The PDK used here is ASAP7 with modified .lib files: the timing, capacitance and power values were changed, while the .lef, .gds and wire RC files are unchanged. All results below are for the modified .lib, and differ from what the original PDK gives.

`src/rtl/btn_event_queue.sv`:
```
// Button event queue: latches debounced press pulses into a pending mask and
// serialises them, lowest index first, into a show-ahead FIFO with valid/ready.
module btn_event_queue #(
  parameter int N_BTN  = 5,
  parameter int DEPTH  = 4,
  parameter int CODE_W = 3
) (
  input  logic                     CLK,
  input  logic                     RESET,
  input  logic [N_BTN-1:0]         BTN_PULSE,
  input  logic                     EV_READY,
  input  logic                     OVF_CLR,
  output logic                     EV_VALID,
  output logic [CODE_W-1:0]        EV_CODE,
  output logic [$clog2(DEPTH):0]   EV_COUNT,
  output logic                     OVERFLOW
);
  localparam int AW = $clog2(DEPTH);

  logic [N_BTN-1:0]  r_pend;
  logic [AW-1:0]     r_wr, r_rd;
  logic [AW:0]       r_count;
  logic              r_ovf;
  logic [CODE_W-1:0] r_mem [DEPTH];

  logic [N_BTN-1:0]  w_sel, w_clr;
  logic [CODE_W-1:0] w_code;
  logic              w_pop, w_room, w_push, w_drop;

  assign w_pop  = EV_VALID && EV_READY;
  assign w_room = (r_count < (AW+1)'(DEPTH)) || w_pop;
  assign w_push = (|r_pend) && w_room;

  // Descending scan so the lowest set pending bit wins.
  always_comb begin
    w_sel  = '0;
    w_code = '0;
    for (int i = N_BTN-1; i >= 0; i--) begin
      if (r_pend[i]) begin
        w_sel  = N_BTN'(1) << i;
        w_code = CODE_W'(i+1);
      end
    end
  end

  assign w_clr  = w_push ? w_sel : '0;
  assign w_drop = |(BTN_PULSE & r_pend & ~w_clr);

  always_ff @(posedge CLK or posedge RESET) begin
    if (RESET) begin
      r_pend  <= '0;
      r_wr    <= '0;
      r_rd    <= '0;
      r_count <= '0;
      r_ovf   <= 1'b0;
    end else begin
      // A pulse landing on a bit being pushed re-arms it, so nothing is lost.
      r_pend <= (r_pend & ~w_clr) | BTN_PULSE;
      if (w_push) r_wr <= r_wr + AW'(1);
      if (w_pop)  r_rd <= r_rd + AW'(1);
      case ({w_push, w_pop})
        2'b10:   r_count <= r_count + (AW+1)'(1);
        2'b01:   r_count <= r_count - (AW+1)'(1);
        default: r_count <= r_count;
      endcase
      if (w_drop)       r_ovf <= 1'b1;
      else if (OVF_CLR) r_ovf <= 1'b0;
    end
  end

  always_ff @(posedge CLK or posedge RESET) begin
    if (RESET) begin
      for (int i = 0; i < DEPTH; i++) r_mem[i] <= '0;
    end else if (w_push) begin
      r_mem[r_wr] <= w_code;
    end
  end

  assign EV_VALID = (r_count != '0);
  assign EV_CODE  = EV_VALID ? r_mem[r_rd] : '0;
  assign EV_COUNT = r_count;
  assign OVERFLOW = r_ovf;
endmodule

```
`config.mk`:
```
export PLATFORM = asap7
export DESIGN_NAME = btn_event_queue
export DESIGN_NICKNAME = d
export VERILOG_FILES = /design/src/rtl/btn_event_queue.sv
export SDC_FILE = /design/constraint.sdc
export NUM_CORES = 1
export LEC_CHECK = 0
export ABC_AREA = 1
export BUFFER_PORTS_ARGS = -buffer_cell BUFx4_ASAP7_75t_R
export CAP_MARGIN = 15
export CORE_UTILIZATION = 25
export CORNER = TC
export CTS_CLUSTER_SIZE = 16
export DETAILED_ROUTE_END_ITERATION = 16
export PLACE_DENSITY_LB_ADDON = 0.1
export SLEW_MARGIN = 30
export SYNTH_ARGS = -nofsm -noshare
export SYNTH_HDL_FRONTEND = slang
export SYNTH_SLANG_ARGS = --single-unit
export TC_NLDM_LIB_FILES = /design/modified/asap7sc7p5t_AO_RVT_TT_nldm_211120.lib /design/modified/asap7sc7p5t_INVBUF_RVT_TT_nldm_220122.lib /design/modified/asap7sc7p5t_OA_RVT_TT_nldm_211120.lib /design/modified/asap7sc7p5t_SIMPLE_RVT_TT_nldm_211120.lib /design/modified/asap7sc7p5t_SEQ_RVT_TT_nldm_220123.lib
```
`constraint.sdc`:
```
# times in ps, capacitances in fF
create_clock -name CLK -period 155 [get_ports CLK]
set_input_delay 15.5 -clock CLK [delete_from_list [all_inputs] [get_ports CLK]]
set_output_delay 15.5 -clock CLK [all_outputs]
set_load 1 [all_outputs]
```
`asap7_excerpts/config.mk`:
```
# Excerpt of asap7/config.mk
# A value set with ?= is a default, which the design's own settings replace.
export DONT_USE_CELLS          = *x1p*_ASAP7* *xp*_ASAP7*
export DONT_USE_CELLS          += SDF* ICG*
export PLACE_DENSITY ?= 0.60
export MIN_ROUTING_LAYER       ?= M2
export MIN_CLK_ROUTING_LAYER   ?= M4
export MAX_ROUTING_LAYER       ?= M7
```
`asap7_excerpts/tech.lef`:
```
# Excerpt of asap7/lef/asap7_tech_1x_201209.lef
LAYER M1
  TYPE ROUTING ;
  DIRECTION VERTICAL ;
  PITCH 0.036 ;
  WIDTH 0.018 ;
END M1
LAYER M2
  TYPE ROUTING ;
  DIRECTION HORIZONTAL ;
  WIDTH 0.018 ;
  PITCH 0.045 0.036 ;
END M2
LAYER M3
  TYPE ROUTING ;
  DIRECTION VERTICAL ;
  PITCH 0.036 ;
  WIDTH 0.018 ;
END M3
LAYER M4
  TYPE ROUTING ;
  DIRECTION HORIZONTAL ;
  PITCH 0.048 ;
  WIDTH 0.024 ;
END M4
LAYER M5
  TYPE ROUTING ;
  DIRECTION VERTICAL ;
  PITCH 0.048 ;
  WIDTH 0.024 ;
END M5
LAYER M6
  TYPE ROUTING ;
  DIRECTION HORIZONTAL ;
  PITCH 0.064 ;
  WIDTH 0.032 ;
END M6
LAYER M7
  TYPE ROUTING ;
  DIRECTION VERTICAL ;
  PITCH 0.064 ;
  WIDTH 0.032 ;
  TYPE ROUTING ;
  DIRECTION VERTICAL ;
END M7
# Excerpt of asap7/lef/asap7sc7p5t_28_R_1x_220121a.lef
SITE asap7sc7p5t
  CLASS CORE ;
  SIZE 0.054 BY 0.270 ;
END asap7sc7p5t
```
`asap7_excerpts/setRC.tcl`:
```
# Excerpt of asap7/setRC.tcl
# kohm/um and fF/um, for estimates until the routed wires are extracted.
set_layer_rc -layer M2 -resistance 4.62311E-02 -capacitance 1.84542E-01
set_layer_rc -layer M3 -resistance 3.63251E-02 -capacitance 1.53955E-01
set_layer_rc -layer M4 -resistance 2.03083E-02 -capacitance 1.89434E-01
set_layer_rc -layer M5 -resistance 1.93005E-02 -capacitance 1.71593E-01
set_layer_rc -layer M6 -resistance 1.18619E-02 -capacitance 1.76146E-01
set_layer_rc -layer M7 -resistance 1.25311E-02 -capacitance 1.47030E-01
set_wire_rc -signal -resistance 3.23151E-02 -capacitance 1.73323E-01
set_wire_rc -clock -resistance 5.13971E-02 -capacitance 1.44549E-01
```
`asap7_excerpts/modified/cells.lib`:
```
/* modified .lib: these are not the original PDK's values */
/* Excerpt of the modified library that the flow read. Cells: for some kinds of gate, the type with
   the most total area after synthesis of run 1. Some cells of the worst setup path after layout of
   run 1 are included. Some of that path's arcs have their delay table, with only the index points
   near the path's slews and loads. Of an arc's conditions, only those that set its delay on the
   path are kept. The other tables are samples, cut to their first index points. Units and nominal
   conditions, the same in each file, are given once. Everything else is left out. */
/* /design/modified/asap7sc7p5t_AO_RVT_TT_nldm_211120.lib (modified) */
library (asap7sc7p5t_AO_RVT_TT_nldm_211120) {
  delay_model : table_lookup;
  capacitive_load_unit (1,ff);
  leakage_power_unit : "1pW";
  time_unit : "1ps";
  voltage_unit : "1V";
  nom_voltage : 0.7;
  lu_table_template (delay_template_7x7_x1) {
    variable_1 : input_net_transition;
    variable_2 : total_output_net_capacitance;
  }
  cell (AO21x1_ASAP7_75t_R) {
    area : 0.08748;
    leakage_power () {
      value : 146.813;
    }
    pin (Y) {
      direction : output;
      function : "(A1 * A2) + (B)";
      timing () {
        related_pin : "A1";
        timing_sense : positive_unate;
        timing_type : combinational;
        cell_rise (delay_template_7x7_x1) {
          index_1 ("5, 10");
          index_2 ("0.72, 1.44, 2.88");
          values ( \
            "16.6602, 19.9302, 25.8721", \
            "17.7672, 21.0356, 26.9721" \
          );
        }
      }
    }
    pin (A1) {
      direction : input;
      capacitance : 0.556025;
    }
    pin (A2) {
      direction : input;
      capacitance : 0.57002;
    }
    pin (B) {
      direction : input;
      capacitance : 0.570737;
    }
  }
}
/* /design/modified/asap7sc7p5t_INVBUF_RVT_TT_nldm_220122.lib (modified) */
library (asap7sc7p5t_INVBUF_RVT_TT_nldm_211120) {
  lu_table_template (delay_template_7x7_x1) {
    variable_1 : input_net_transition;
    variable_2 : total_output_net_capacitance;
  }
  cell (BUFx3_ASAP7_75t_R) {
    area : 0.08748;
    pin (Y) {
      direction : output;
      function : "A";
      timing () {
        related_pin : "A";
        timing_sense : positive_unate;
        timing_type : combinational;
        cell_rise (delay_template_7x7_x1) {
          index_1 ("10, 20");
          index_2 ("5.76, 11.52");
          values ( \
            "14.4703, 19.28", \
            "16.4462, 21.2043" \
          );
        }
      }
    }
    pin (A) {
      direction : input;
      capacitance : 0.724028;
    }
  }
  cell (BUFx4f_ASAP7_75t_R) {
    area : 0.11664;
    pin (Y) {
      direction : output;
      function : "A";
      timing () {
        related_pin : "A";
        timing_sense : positive_unate;
        timing_type : combinational;
        cell_fall (delay_template_7x7_x1) {
          index_1 ("5, 10");
          index_2 ("2.88, 5.76");
          values ( \
            "10.7106, 12.5584", \
            "11.8146, 13.6025" \
          );
        }
      }
    }
    pin (A) {
      direction : input;
      capacitance : 1.15482;
    }
  }
  cell (BUFx6f_ASAP7_75t_R) {
    area : 0.1458;
    leakage_power () {
      value : 773.524;
    }
    pin (Y) {
      direction : output;
      function : "A";
    }
    pin (A) {
      direction : input;
      capacitance : 1.3833;
    }
  }
  cell (INVx1_ASAP7_75t_R) {
    area : 0.04374;
    leakage_power () {
      value : 63.4369;
    }
    pin (Y) {
      direction : output;
      function : "!A";
      timing () {
        related_pin : "A";
        timing_sense : negative_unate;
        timing_type : combinational;
        cell_fall (delay_template_7x7_x1) {
          index_1 ("5, 10");
          index_2 ("0.72, 1.44, 2.88");
          values ( \
            "4.62399, 6.46509, 10.0701", \
            "5.93903, 7.82289, 11.4243" \
          );
        }
      }
    }
    pin (A) {
      direction : input;
      capacitance : 0.669522;
    }
  }
}
/* /design/modified/asap7sc7p5t_OA_RVT_TT_nldm_211120.lib (modified) */
library (asap7sc7p5t_OA_RVT_TT_nldm_211120) {
  lu_table_template (delay_template_7x7_x1) {
    variable_1 : input_net_transition;
    variable_2 : total_output_net_capacitance;
  }
  power_lut_template (power_template_7x7_x1) {
    variable_1 : input_transition_time;
    variable_2 : total_output_net_capacitance;
  }
  cell (OA211x2_ASAP7_75t_R) {
    area : 0.11664;
    pin (Y) {
      direction : output;
      function : "(A1 * B * C) + (A2 * B * C)";
      timing () {
        related_pin : "C";
        timing_sense : positive_unate;
        timing_type : combinational;
        when : "(A1 * A2 * B)";
        cell_fall (delay_template_7x7_x1) {
          index_1 ("5, 10, 20");
          index_2 ("1.44, 2.88");
          values ( \
            "24.0538, 26.6895", \
            "25.1211, 27.7722", \
            "27.3676, 30.0158" \
          );
        }
      }
    }
    pin (A1) {
      direction : input;
      capacitance : 0.595472;
    }
    pin (A2) {
      direction : input;
      capacitance : 0.630628;
    }
    pin (B) {
      direction : input;
      capacitance : 0.480451;
    }
    pin (C) {
      direction : input;
      capacitance : 0.493434;
    }
  }
  cell (OAI21x1_ASAP7_75t_R) {
    area : 0.11664;
    leakage_power () {
      value : 175.106;
    }
    pin (Y) {
      direction : output;
      function : "(!A1 * !A2) + (!B)";
      timing () {
        related_pin : "A1";
        timing_sense : negative_unate;
        timing_type : combinational;
        cell_rise (delay_template_7x7_x1) {
          index_1 ("5, 10");
          index_2 ("0.72, 1.44, 2.88");
          values ( \
            "6.71554, 8.56791, 12.2442", \
            "7.70159, 9.57255, 13.272" \
          );
        }
      }
      internal_power () {
        related_pin : "B";
        when : "(!A1 * A2)";
        rise_power (power_template_7x7_x1) {
          index_1 ("5, 10, 20");
          index_2 ("0.72, 1.44");
          values ( \
            "0.21081, 0.213074", \
            "0.204669, 0.20877", \
            "0.202001, 0.203199" \
          );
        }
      }
    }
    pin (A1) {
      direction : input;
      capacitance : 1.35713;
    }
    pin (A2) {
      direction : input;
      capacitance : 1.16205;
    }
    pin (B) {
      direction : input;
      capacitance : 1.52584;
    }
  }
}
/* /design/modified/asap7sc7p5t_SIMPLE_RVT_TT_nldm_211120.lib (modified) */
library (asap7sc7p5t_SIMPLE_RVT_TT_nldm_211120) {
  lu_table_template (delay_template_7x7_x1) {
    variable_1 : input_net_transition;
    variable_2 : total_output_net_capacitance;
  }
  power_lut_template (power_template_7x7_x1) {
    variable_1 : input_transition_time;
    variable_2 : total_output_net_capacitance;
  }
  cell (NAND2x1_ASAP7_75t_R) {
    area : 0.08748;
    leakage_power () {
      value : 117.694;
    }
    pin (Y) {
      direction : output;
      function : "(!A) + (!B)";
      timing () {
        related_pin : "A";
        timing_sense : negative_unate;
        timing_type : combinational;
        cell_fall (delay_template_7x7_x1) {
          index_1 ("10, 20");
          index_2 ("0.72, 1.44, 2.88");
          values ( \
            "7.04986, 8.75248, 12.0864", \
            "8.50936, 10.5127, 14.0702" \
          );
        }
      }
      internal_power () {
        related_pin : "B";
        rise_power (power_template_7x7_x1) {
          index_1 ("5, 10, 20");
          index_2 ("0.72, 1.44, 2.88");
          values ( \
            "0.122154, 0.127013, 0.130949", \
            "0.117348, 0.121155, 0.125559", \
            "0.112594, 0.115491, 0.119879" \
          );
        }
      }
    }
    pin (A) {
      direction : input;
      capacitance : 0.81195;
    }
    pin (B) {
      direction : input;
      capacitance : 0.812071;
    }
  }
  cell (NOR2x1_ASAP7_75t_R) {
    area : 0.08748;
    leakage_power () {
      value : 137.045;
    }
    pin (Y) {
      direction : output;
      function : "(!A * !B)";
      timing () {
        related_pin : "A";
        timing_sense : negative_unate;
        timing_type : combinational;
        cell_rise (delay_template_7x7_x1) {
          index_1 ("5, 10");
          index_2 ("0.72, 1.44");
          values ( \
            "7.88173, 10.2644", \
            "9.15863, 11.5601" \
          );
        }
      }
    }
    pin (A) {
      direction : input;
      capacitance : 1.2517;
    }
    pin (B) {
      direction : input;
      capacitance : 1.27147;
    }
  }
  cell (OR3x1_ASAP7_75t_R) {
    area : 0.08748;
    leakage_power () {
      value : 134.35;
    }
    pin (Y) {
      direction : output;
      function : "(A) + (B) + (C)";
      timing () {
        related_pin : "A";
        timing_sense : positive_unate;
        timing_type : combinational;
        cell_rise (delay_template_7x7_x1) {
          index_1 ("5, 10");
          index_2 ("0.72, 1.44");
          values ( \
            "11.0429, 13.5829", \
            "12.4337, 14.969" \
          );
        }
      }
    }
    pin (A) {
      direction : input;
      capacitance : 0.585594;
    }
    pin (B) {
      direction : input;
      capacitance : 0.547531;
    }
    pin (C) {
      direction : input;
      capacitance : 0.547815;
    }
  }
  cell (TIEHIx1_ASAP7_75t_R) {
    area : 0.04374;
    leakage_power () {
      value : 1.10481;
    }
    pin (H) {
      direction : output;
      function : "1";
    }
  }
  cell (XOR2x2_ASAP7_75t_R) {
    area : 0.16038;
    leakage_power () {
      value : 272.796;
    }
    pin (Y) {
      direction : output;
      function : "(A * !B) + (!A * B)";
      timing () {
        related_pin : "A";
        timing_sense : positive_unate;
        timing_type : combinational;
        when : "!B";
        cell_rise (delay_template_7x7_x1) {
          index_1 ("5, 10");
          index_2 ("1.44, 2.88, 5.76");
          values ( \
            "24.4132, 28.5535, 35.6494", \
            "25.6916, 29.8292, 36.9249" \
          );
        }
      }
    }
    pin (A) {
      direction : input;
      capacitance : 0.828753;
    }
    pin (B) {
      direction : input;
      capacitance : 0.874828;
    }
  }
}
/* /design/modified/asap7sc7p5t_SEQ_RVT_TT_nldm_220123.lib (modified) */
library (asap7sc7p5t_SEQ_RVT_TT_nldm_220123) {
  lu_table_template (delay_template_7x7) {
    variable_1 : input_net_transition;
    variable_2 : total_output_net_capacitance;
  }
  power_lut_template (passive_power_template_7x1) {
    variable_1 : input_transition_time;
  }
  cell (DFFASRHQNx1_ASAP7_75t_R) {
    area : 0.37908;
    leakage_power () {
      value : 366.465;
    }
    pin (QN) {
      direction : output;
      function : "IQN";
      timing () {
        related_pin : "CLK";
        timing_sense : non_unate;
        timing_type : rising_edge;
        cell_rise (delay_template_7x7) {
          index_1 ("20, 40");
          index_2 ("1.44, 2.88, 5.76");
          values ( \
            "38.1723, 43.4582, 52.2021", \
            "41.6215, 46.9142, 55.6606" \
          );
        }
      }
    }
    pin (CLK) {
      direction : input;
      capacitance : 0.435125;
      internal_power () {
        when : "(!D * !RESETN * !SETN * !QN)";
        rise_power (passive_power_template_7x1) {
          index_1 ("5, 10");
          values ( \
            "0.264344, 0.261467" \
          );
        }
      }
    }
    pin (D) {
      direction : input;
      capacitance : 0.527978;
    }
    pin (RESETN) {
      direction : input;
      capacitance : 0.695403;
    }
    pin (SETN) {
      direction : input;
      capacitance : 1.01468;
    }
    ff (IQN,IQNN) {
      clear : "!SETN";
      clocked_on : "CLK";
      next_state : "!D";
      preset : "!RESETN";
    }
  }
}
```
The following results are with the modified .lib, not the original.
# Use of the excerpt's cells after synthesis of run 1
synth_cells_by_type:
  columns: ["cell_type", "count", "area_um2"]
  rows:
  - ["DFFASRHQNx1", 25, 9.477]
  - ["OAI21x1", 24, 2.799]
  - ["NAND2x1", 29, 2.537]
  - ["INVx1", 42, 1.837]
  - ["NOR2x1", 7, 0.612]
  - ["XOR2x2", 3, 0.481]
  - ["BUFx6f", 3, 0.437]
  - ["OR3x1", 5, 0.437]
  - ["OA211x2", 3, 0.350]
  - ["AO21x1", 3, 0.262]
  - ["TIEHIx1", 1, 0.044]
  - ["other types (10)", 33, 4.097]
  - ["total", 178, 23.372]

# Cell delays on the worst setup path of the routed design of run 1
# With extracted wires. A load is pins plus wire; the timer also models wire resistance, so a delay can differ from the table's value at that load.
layout_launch:
  path_type: "reg-to-output"
  launch_clk_at_ps: 32.3
layout_arcs:
  columns: ["cell_type", "arc", "edge_in_out", "wire_delay_in_ps", "input_transition_ps", "fanout", "output_load_fF", "arc_delay_ps"]
  rows:
  - ["DFFASRHQNx1", "CLK -> QN", "rise -> rise", 0.0, 29.8, 2, 1.51, 40.1]
  - ["BUFx3", "A -> Y", "rise -> rise", 0.1, 16.7, 7, 5.88, 15.2]
  - ["NAND2x1", "A -> Y", "rise -> fall", 1.5, 14.6, 1, 0.55, 7.3]
  - ["OA211x2", "C -> Y", "fall -> fall", 0.0, 8.2, 1, 1.40, 24.6]
  - ["OAI21x1", "A1 -> Y", "fall -> rise", 0.1, 9.9, 1, 0.77, 7.8]
  - ["INVx1", "A -> Y", "rise -> fall", 0.0, 9.5, 1, 1.19, 7.0]
  - ["BUFx4f", "A -> Y", "fall -> fall", 0.1, 8.3, 1, 1.20, 10.4]
layout_capture:
  arrival_ps: 146.7
  required_time_ps: 139.5
  path_slack_ps: -7.2

The following results are with the modified .lib, not the original.
==> run_results.csv, run 1 <==
group,metric,value,unit
status,outcome,"finished with violations",
status,violations_in_the_final_reports,"setup timing",
synth,syn-instance-count,178,
placed_design,globalplace.congestion,0.5133,
synth,synth_cell_types,21,
finish,fillerInstances,485,
route,route.m3.wl,211,um
sta,sum_neg_setup_slack,-19.45,ps
setup_path,cp_launch_type,"register",
synth,synth_largest_area_cell,"DFFASRHQNx1_ASAP7_75t_R",
clock_network,clock_tree.root_cell,"BUFx2_ASAP7_75t_R",
clock_network,cts-root-to-sink-buffers,2,
sta,rsz0062_at_grt,"yes",
route,antenna_left,0,
clock_network,clk-insertion-delay-late,31,ps
floorplan,coreArea,90.83,sq um
sta,finalWorstSetupSlack,-7.161,ps
sta,tightest_slew,56.60,ps
route,wl_per_cell,1.273,um
setup_path,critical_path.cell_chain,"BUFx3 > NAND2x1 > OA211x2 > OAI21x1 > INVx1 > BUFx4f",
route,wl_m2,167,um
sta,final_setup_viols,3,
floorplan,die_height,11.67,um
sta,smallest_hold_slack,1.168,ps
clock_network,cts_htree_levels,1,
setup_path,critical_path_depth,6,
global_routing,global_route.usage.total,3.979,%
clock_network,cts_sinks,25,
power_and_ir_drop,irDropWorstVdd,0.006879,V
setup_path,criticalPathCategory,"register to primary output",
placed_design,port-buffer-count,16,
route,detail_route.first_pass.iterations,3,
min_path,timing.hold.worst_path_depth,3,
power_and_ir_drop,p_per_area,32810,nW/um^2
floorplan,num_rows,35,
synth,yosysSeqAreaShare,40.55,%
finish,area_growth_syn_to_layout,35.87,%
global_routing,first_pass_grt_wire_length,688,um
setup_path,regToRegSetupSlack,2,ps
clock_network,clk_transition_reported_paths,30,ps
setup_path,setup.worst_path.end_class,"primary output",
synth,synth.avg_cell_area,0.1313,sq um
synth,yosys.area.top_type_share,40.55,%
clock_network,cts_tree,"built",
floorplan,die_w,11.67,um
synth,synth_top_cells_by_area,"DFFASRHQNx1_ASAP7_75t_R 41%, OAI21x1_ASAP7_75t_R 12%, NAND2x1_ASAP7_75t_R 11%",
synth,netlist_area,23.37,sq um
synth,ys_ff_latch,25,
route,route.final.wire_length,410,um
floorplan,floorplan.die_area,136.1,sq um
sta,maxSlewHeadroom,82.31,%
route,drt_first_iter_violations,17,
setup_path,timing.critical_path.required,140,ps
placed_design,dp_hpwl,330.8,um
route,maxUsedRoutingLayer,"M5",
finish,post-route-util,34.96,%
setup_path,critical_path.max_fanout,7,
route,route.m4.wl,23,um
global_routing,via_count_of_the_first_global_routing_pass,1498,
setup_path,crit_path_max_incr_delay,40,ps
clock_network,numCtsBuffers,3,
route,drc,0,
synth,yosys_warnings,1,
sta,fin_crit,162.2,ps
setup_path,critPathTopFamily,"flip-flops",
route,avgViaCountPerCell,4.780,
route,vias,1539,
floorplan,ioPinCount,17,
setup_path,crit_path_top_delay_cell,"DFFASRHQNx1_ASAP7_75t_R",
flow_run,timing.max_cap.violations,0,
floorplan,initial_standard_cell_utilization_of_the_core,25.73,%
finish,final_nets,262,
setup_path,worst-endpoint-arrival,147,ps
sta,finalHoldViolations,0,
setup_path,reg2regPathDepth,8,
power_and_ir_drop,power_leakage,0.03421,uW
power_and_ir_drop,totalPowerFinal,1042,uW
min_path,worst_hold_path_type,"primary input to register",
global_routing,gr-total-overflow,0,
sta,slew_limit_fails,0,
global_routing,grt_start_max_net_pins,26,
setup_path,worst-path-buf-inv,3,
sta,clock_skew,1.889,ps
finish,n_antenna_cell,0,
finish,post_route_cells_drive_above_1_share,38.49,%
sta,max_clock_freq,6167,MHz
sta,final.period_utilization,104.6,%
==> per-layer routing <==
layer / global-route usage, % / vias to the layer above
M7: 0 / -
M6: 0 / 0
M5: 0.9795 / 0
M4: 1.567 / 7
M3: 8.360 / 30
M2: 8.367 / 849
M1: - / 653
==> cells in the final DEF (no fill, tap or decap), drive strengths merged <==
master,n
NAND2,37
OAI22,1
NAND3,5
OR3,5
AO21,3
INV,46
TIEHI,25
NOR2,9
OA211,3
OR2,2
OA21,8
OAI21,24
BUF,55
DFFASRHQN,25
XOR2,4
==> cells in the mapped netlist <==
library cell,count
NAND3x1_ASAP7_75t_R,4
XOR2x2_ASAP7_75t_R,3
OA21x2_ASAP7_75t_R,8
NAND2x1_ASAP7_75t_R,29
INVx1_ASAP7_75t_R,42
INVx2_ASAP7_75t_R,3
BUFx6f_ASAP7_75t_R,3
TIEHIx1_ASAP7_75t_R,1
DFFASRHQNx1_ASAP7_75t_R,25
OAI21x1_ASAP7_75t_R,24
NAND2x2_ASAP7_75t_R,8
NOR2x2_ASAP7_75t_R,2
OR3x1_ASAP7_75t_R,5
NAND3x2_ASAP7_75t_R,1
OAI22x1_ASAP7_75t_R,1
BUFx2_ASAP7_75t_R,3
NOR2x1_ASAP7_75t_R,7
AO21x1_ASAP7_75t_R,3
OR2x2_ASAP7_75t_R,2
XOR2x1_ASAP7_75t_R,1
OA211x2_ASAP7_75t_R,3
==> layout make-up <==
cell class | instances | area [sq um] | share of cell area [%]
clock inverters | 1 | 0.07290 | 0.2296
multi-input cells | 101 | 11.72 | 36.91
repair buffers | 52 | 5.045 | 15.89
flip-flops and latches | 25 | 9.477 | 29.84
clock buffers | 3 | 0.2187 | 0.6887
inverters | 45 | 2.085 | 6.566
well taps | 70 | 2.041 | 6.428
tie cells | 25 | 1.094 | 3.444
==> path summary, 6_finish.rpt <==
path / to / startpoint
worst max-delay path: EV_CODE[2] / r_rd[1]
worst min-delay path: r_pend[1] / BTN_PULSE[1]
worst max register to register: r_mem[7] / EV_COUNT[2]
worst min register to register: r_mem[0] / r_mem[0]
max in group asynchronous: r_wr[0] / RESET
min in group asynchronous: r_rd[0] / RESET
==> cells by family after synthesis <==
logic type	share of synthesized area [%]
simple gates	26.33
buf+inv	11.42
compound gates	18.71
flops	40.55
xor+xnor	2.807
other cells	0.1871
==> state kept, by name, summed over array words and instances, names as in the netlist <==
| register | count |
|---|---|
| r_pend | 5 |
| r_rd | 2 |
| r_mem | 12 |
| r_wr | 2 |
| EV_COUNT | 3 |
| OVERFLOW | 1 |
==> worst reg2reg max path, delay by kind of cell (launching register included) <==
kind / cells / stage delay, ps
DFF: 1 / 46
buffers and inverters: 3 / 37
and+or+nand+nor: 3 / 42
AOI/OAI and AO/OA: 2 / 18
==> what timing repair did <==
action                                 CTS  global route
endpoints found under the hold margin    0             1
resized for setup                        9             8
pin swaps                               10            11
setup buffers                            8             4
hold buffers                             0             1
setup endpoints to repair               12             8
==> where the power goes <==
part           switching, uW  leakage, uW  internal, uW
clock network           62.8     0.000482          18.3
registers               47.0      0.00557           259
logic                    379       0.0282           276
==> stage by stage <==
| step | worst slack, ps | std cells | area (sq um) |
|---|---|---|---|
| floorplan | -8.965 | 202 | 24.42 |
| global placement | -2.890 | 305 | 29.63 |
| detailed placement | -4.341 | 305 | 29.63 |
| CTS | -9.287 | 317 | 30.94 |
| global route | -13.70 | 322 | 31.76 |
| finish | -7.161 | 322 | 31.76 |
No activity file was read; power rests on OpenSTA's default activity.
==> inputs of run 2 (changes only) <==
--- a/config.mk
+++ b/config.mk
@@ -13,6 +13,7 @@
 export CTS_CLUSTER_SIZE = 16
 export DETAILED_ROUTE_END_ITERATION = 16
 export PLACE_DENSITY_LB_ADDON = 0.1
+export SKIP_LAST_GASP = 1
 export SLEW_MARGIN = 30
 export SYNTH_ARGS = -nofsm -noshare
 export SYNTH_HDL_FRONTEND = slang
The following results are with the modified .lib, not the original.
==> run_results.csv, run 2 (synthesis gave the netlist of run 1 again) <==
group,metric,value,unit
status,outcome,"finished with violations",
status,violations_in_the_final_reports,"setup timing",
min_path,worst_hold_path.endpoint,"r_pend[1]",
floorplan,coreArea,90.83,sq um
setup_path,regToRegSetupSlack,2,ps
setup_path,timing.rr.start,"EV_COUNT[2]",
route,vias,1543,
placed_design,port-buffer-count,16,
finish,largest-register,"r_mem",
setup_path,worst-endpoint-arrival,147,ps
global_routing,grt_start_max_net_pins,26,
sta,finalWorstSetupSlack,-7.222,ps
sta,maxSlewHeadroom,82.31,%
route,avgViaCountPerCell,4.792,
global_routing,via_count_of_the_first_global_routing_pass,1498,
sta,final_setup_viols,3,
route,route.final.wire_length,411,um
setup_path,timing.critical_path.required,140,ps
sta,slew_limit_fails,0,
flow_run,timing.max_cap.violations,0,
power_and_ir_drop,internal_power,552.2,uW
global_routing,gr-total-overflow,0,
setup_path,crit_path_max_incr_delay,40,ps
finish,n_antenna_cell,0,
route,detail_route.first_pass.iterations,3,
finish,post-route-util,34.82,%
sta,fin_crit,162.2,ps
setup_path,criticalPathCategory,"register to primary output",
sta,sum_neg_setup_slack,-19.64,ps
finish,layout.cells.most_common_list,"39 x INVx1_ASAP7_75t_R, 31 x BUFx3_ASAP7_75t_R, 25 x DFFASRHQNx1_ASAP7_75t_R, 25 x TIEHIx1_ASAP7_75t_R, 24 x OAI21x1_ASAP7_75t_R",
floorplan,num_rows,35,
finish,post_route_cells_drive_above_1_share,38.10,%
clock_network,clk-insertion-delay-late,31,ps
clock_network,clk_transition_reported_paths,30,ps
route,route.m4.wl,23,um
power_and_ir_drop,power_leakage,0.03410,uW
sta,tightest_slew,56.60,ps
setup_path,critical_path.cell_chain,"BUFx3 > NAND2x1 > OA211x2 > OAI21x1 > INVx1 > BUFx4f",
route,drc,0,
clock_network,numCtsBuffers,3,
placed_design,globalplace.congestion,0.5133,
finish,layout.cells.most_common,"INVx1_ASAP7_75t_R",
route,wl_per_cell,1.276,um
min_path,hold_path.startpoint,"BTN_PULSE[1]",
floorplan,die_w,11.67,um
placed_design,dp_hpwl,330.8,um
route,antenna_left,0,
finish,area_growth_syn_to_layout,35.31,%
finish,sequential_standard_cell_area,9.477,sq um
setup_path,setup.worst_path.end_class,"primary output",
finish,multiInputGateArea,11.59,sq um
clock_network,cts_tree,"built",
clock_network,cts_htree_levels,1,
finish,largest_reg_flops,12,
sta,finalHoldViolations,0,
route,drt_first_iter_violations,16,
route,route.m3.wl,210,um
setup_path,critical_path.max_fanout,7,
global_routing,global_route.usage.total,3.979,%
floorplan,ioPinCount,17,
sta,final.period_utilization,104.7,%
clock_network,clock_tree.root_cell,"BUFx2_ASAP7_75t_R",
sta,max_clock_freq,6164,MHz
power_and_ir_drop,power.net_switching,485.4,uW
setup_path,cp_launch_type,"register",
min_path,worst_hold_path_type,"primary input to register",
floorplan,die_height,11.67,um
power_and_ir_drop,clock_group_share_of_total_power,7.8,%
power_and_ir_drop,netSwitchingFraction,46.78,%
floorplan,initial_standard_cell_utilization_of_the_core,25.73,%
finish,final_nets,262,
power_and_ir_drop,pwr-share-seq,29.5,%
sta,clock_skew,1.857,ps
min_path,timing.hold.worst_path_depth,3,
power_and_ir_drop,p_per_area,32810,nW/um^2
setup_path,crit_path_top_delay_cell,"DFFASRHQNx1_ASAP7_75t_R",
global_routing,first_pass_grt_wire_length,688,um
setup_path,worstReg2RegEnd,"r_mem[7]",
power_and_ir_drop,irDropWorstVdd,0.006877,V
route,wl_m2,168,um
clock_network,cts_sinks,25,
sta,rsz0062_at_grt,"yes",
finish,fillerInstances,488,
placed_design,place_worst_setup_slack,-4.341,ps
setup_path,reg2regPathDepth,8,
clock_network,cts-root-to-sink-buffers,2,
power_and_ir_drop,p_comb_share,62.6,%
floorplan,floorplan.die_area,136.1,sq um
-- run 2: changes by cell type in the layout (fill, tap and decap cells not counted) --
cell                 before  now
NAND3x1_ASAP7_75t_R       3    4
NAND3x2_ASAP7_75t_R       2    1
-- run 2: through the flow --
stage / std cells / total power, uW / hold WS (ps) / cell area, sq um
2_1_floorplan: 202 / 738.5 / 21.18 / 24.42
3_3_place_gp: 305 / 889.8 / 37.11 / 29.63
3_5_place_dp: 305 / 887.6 / 37.44 / 29.63
4_1_cts: 317 / 1025 / 0.2483 / 30.94
5_1_grt: 322 / 1091 / 0.2646 / 31.62
6_report: 322 / 1038 / 1.166 / 31.62
-- run 2: how the worst max path moves through the flow --
stage | start | to | slack [ps] | cells after the start
final | r_rd[1] | EV_CODE[2] | -7 | 6
after global routing | r_rd[1] | EV_CODE[2] | -14 | 6
after CTS | r_rd[1] | EV_CODE[1] | -9 | 6
after detailed placement | EV_COUNT[2] | EV_COUNT[0] | -4 | 8
after global placement | r_pend[2] | EV_COUNT[0] | -3 | 8
after floorplan | EV_COUNT[2] | r_mem[5] | -9 | 8
-- run 2: layout make-up --
class                           instances  area share [%]
Clock inverter                          1          0.2305
Multi-Input combinational cell        101           36.65
Tap cell                               70           6.455
Timing Repair Buffer                   52           15.95
Clock buffer                            3          0.6916
Tie cell                               25           3.458
Sequential cell                        25           29.97
Inverter                               45           6.593
-- run 2: power groups by stage --
stage	Sequential (uW)	Combinational [uW]	Clock, uW
global placement	312	578	0
CTS	308	633	84.7
detailed placement	312	575	0
global route	311	690	88.8
floorplan	320	419	0
finish	306	650	81.2
-- run 2: critical path, delay by kind of cell, from the launching register on --
family | cells | cell delay [ps]
DFF | 1 | 40
buffers and inverters | 3 | 33
AOI/OAI and AO/OA | 2 | 32
and+or+nand+nor | 1 | 7
-- run 2: repair_timing --
item | 4_1_cts | 5_1_grt
setup buffers | 8 | 4
pin swaps | 10 | 11
cloned | 0 | 0
setup endpoints to repair | 12 | 8
hold buffers | 0 | 1
gates resized for setup | 9 | 7
hold endpoints to repair | 0 | 1
-- run 2: routing by layer --
layer | vias up | track usage, % | part of all wire [%]
M2 | 852 | 8.367 | 41
M7 | - | 0 | 0
M3 | 30 | 8.360 | 51
M4 | 7 | 1.567 | 5.6
M1 | 654 | - | -
M6 | 0 | 0 | 0
M5 | 0 | 0.9795 | 1.9
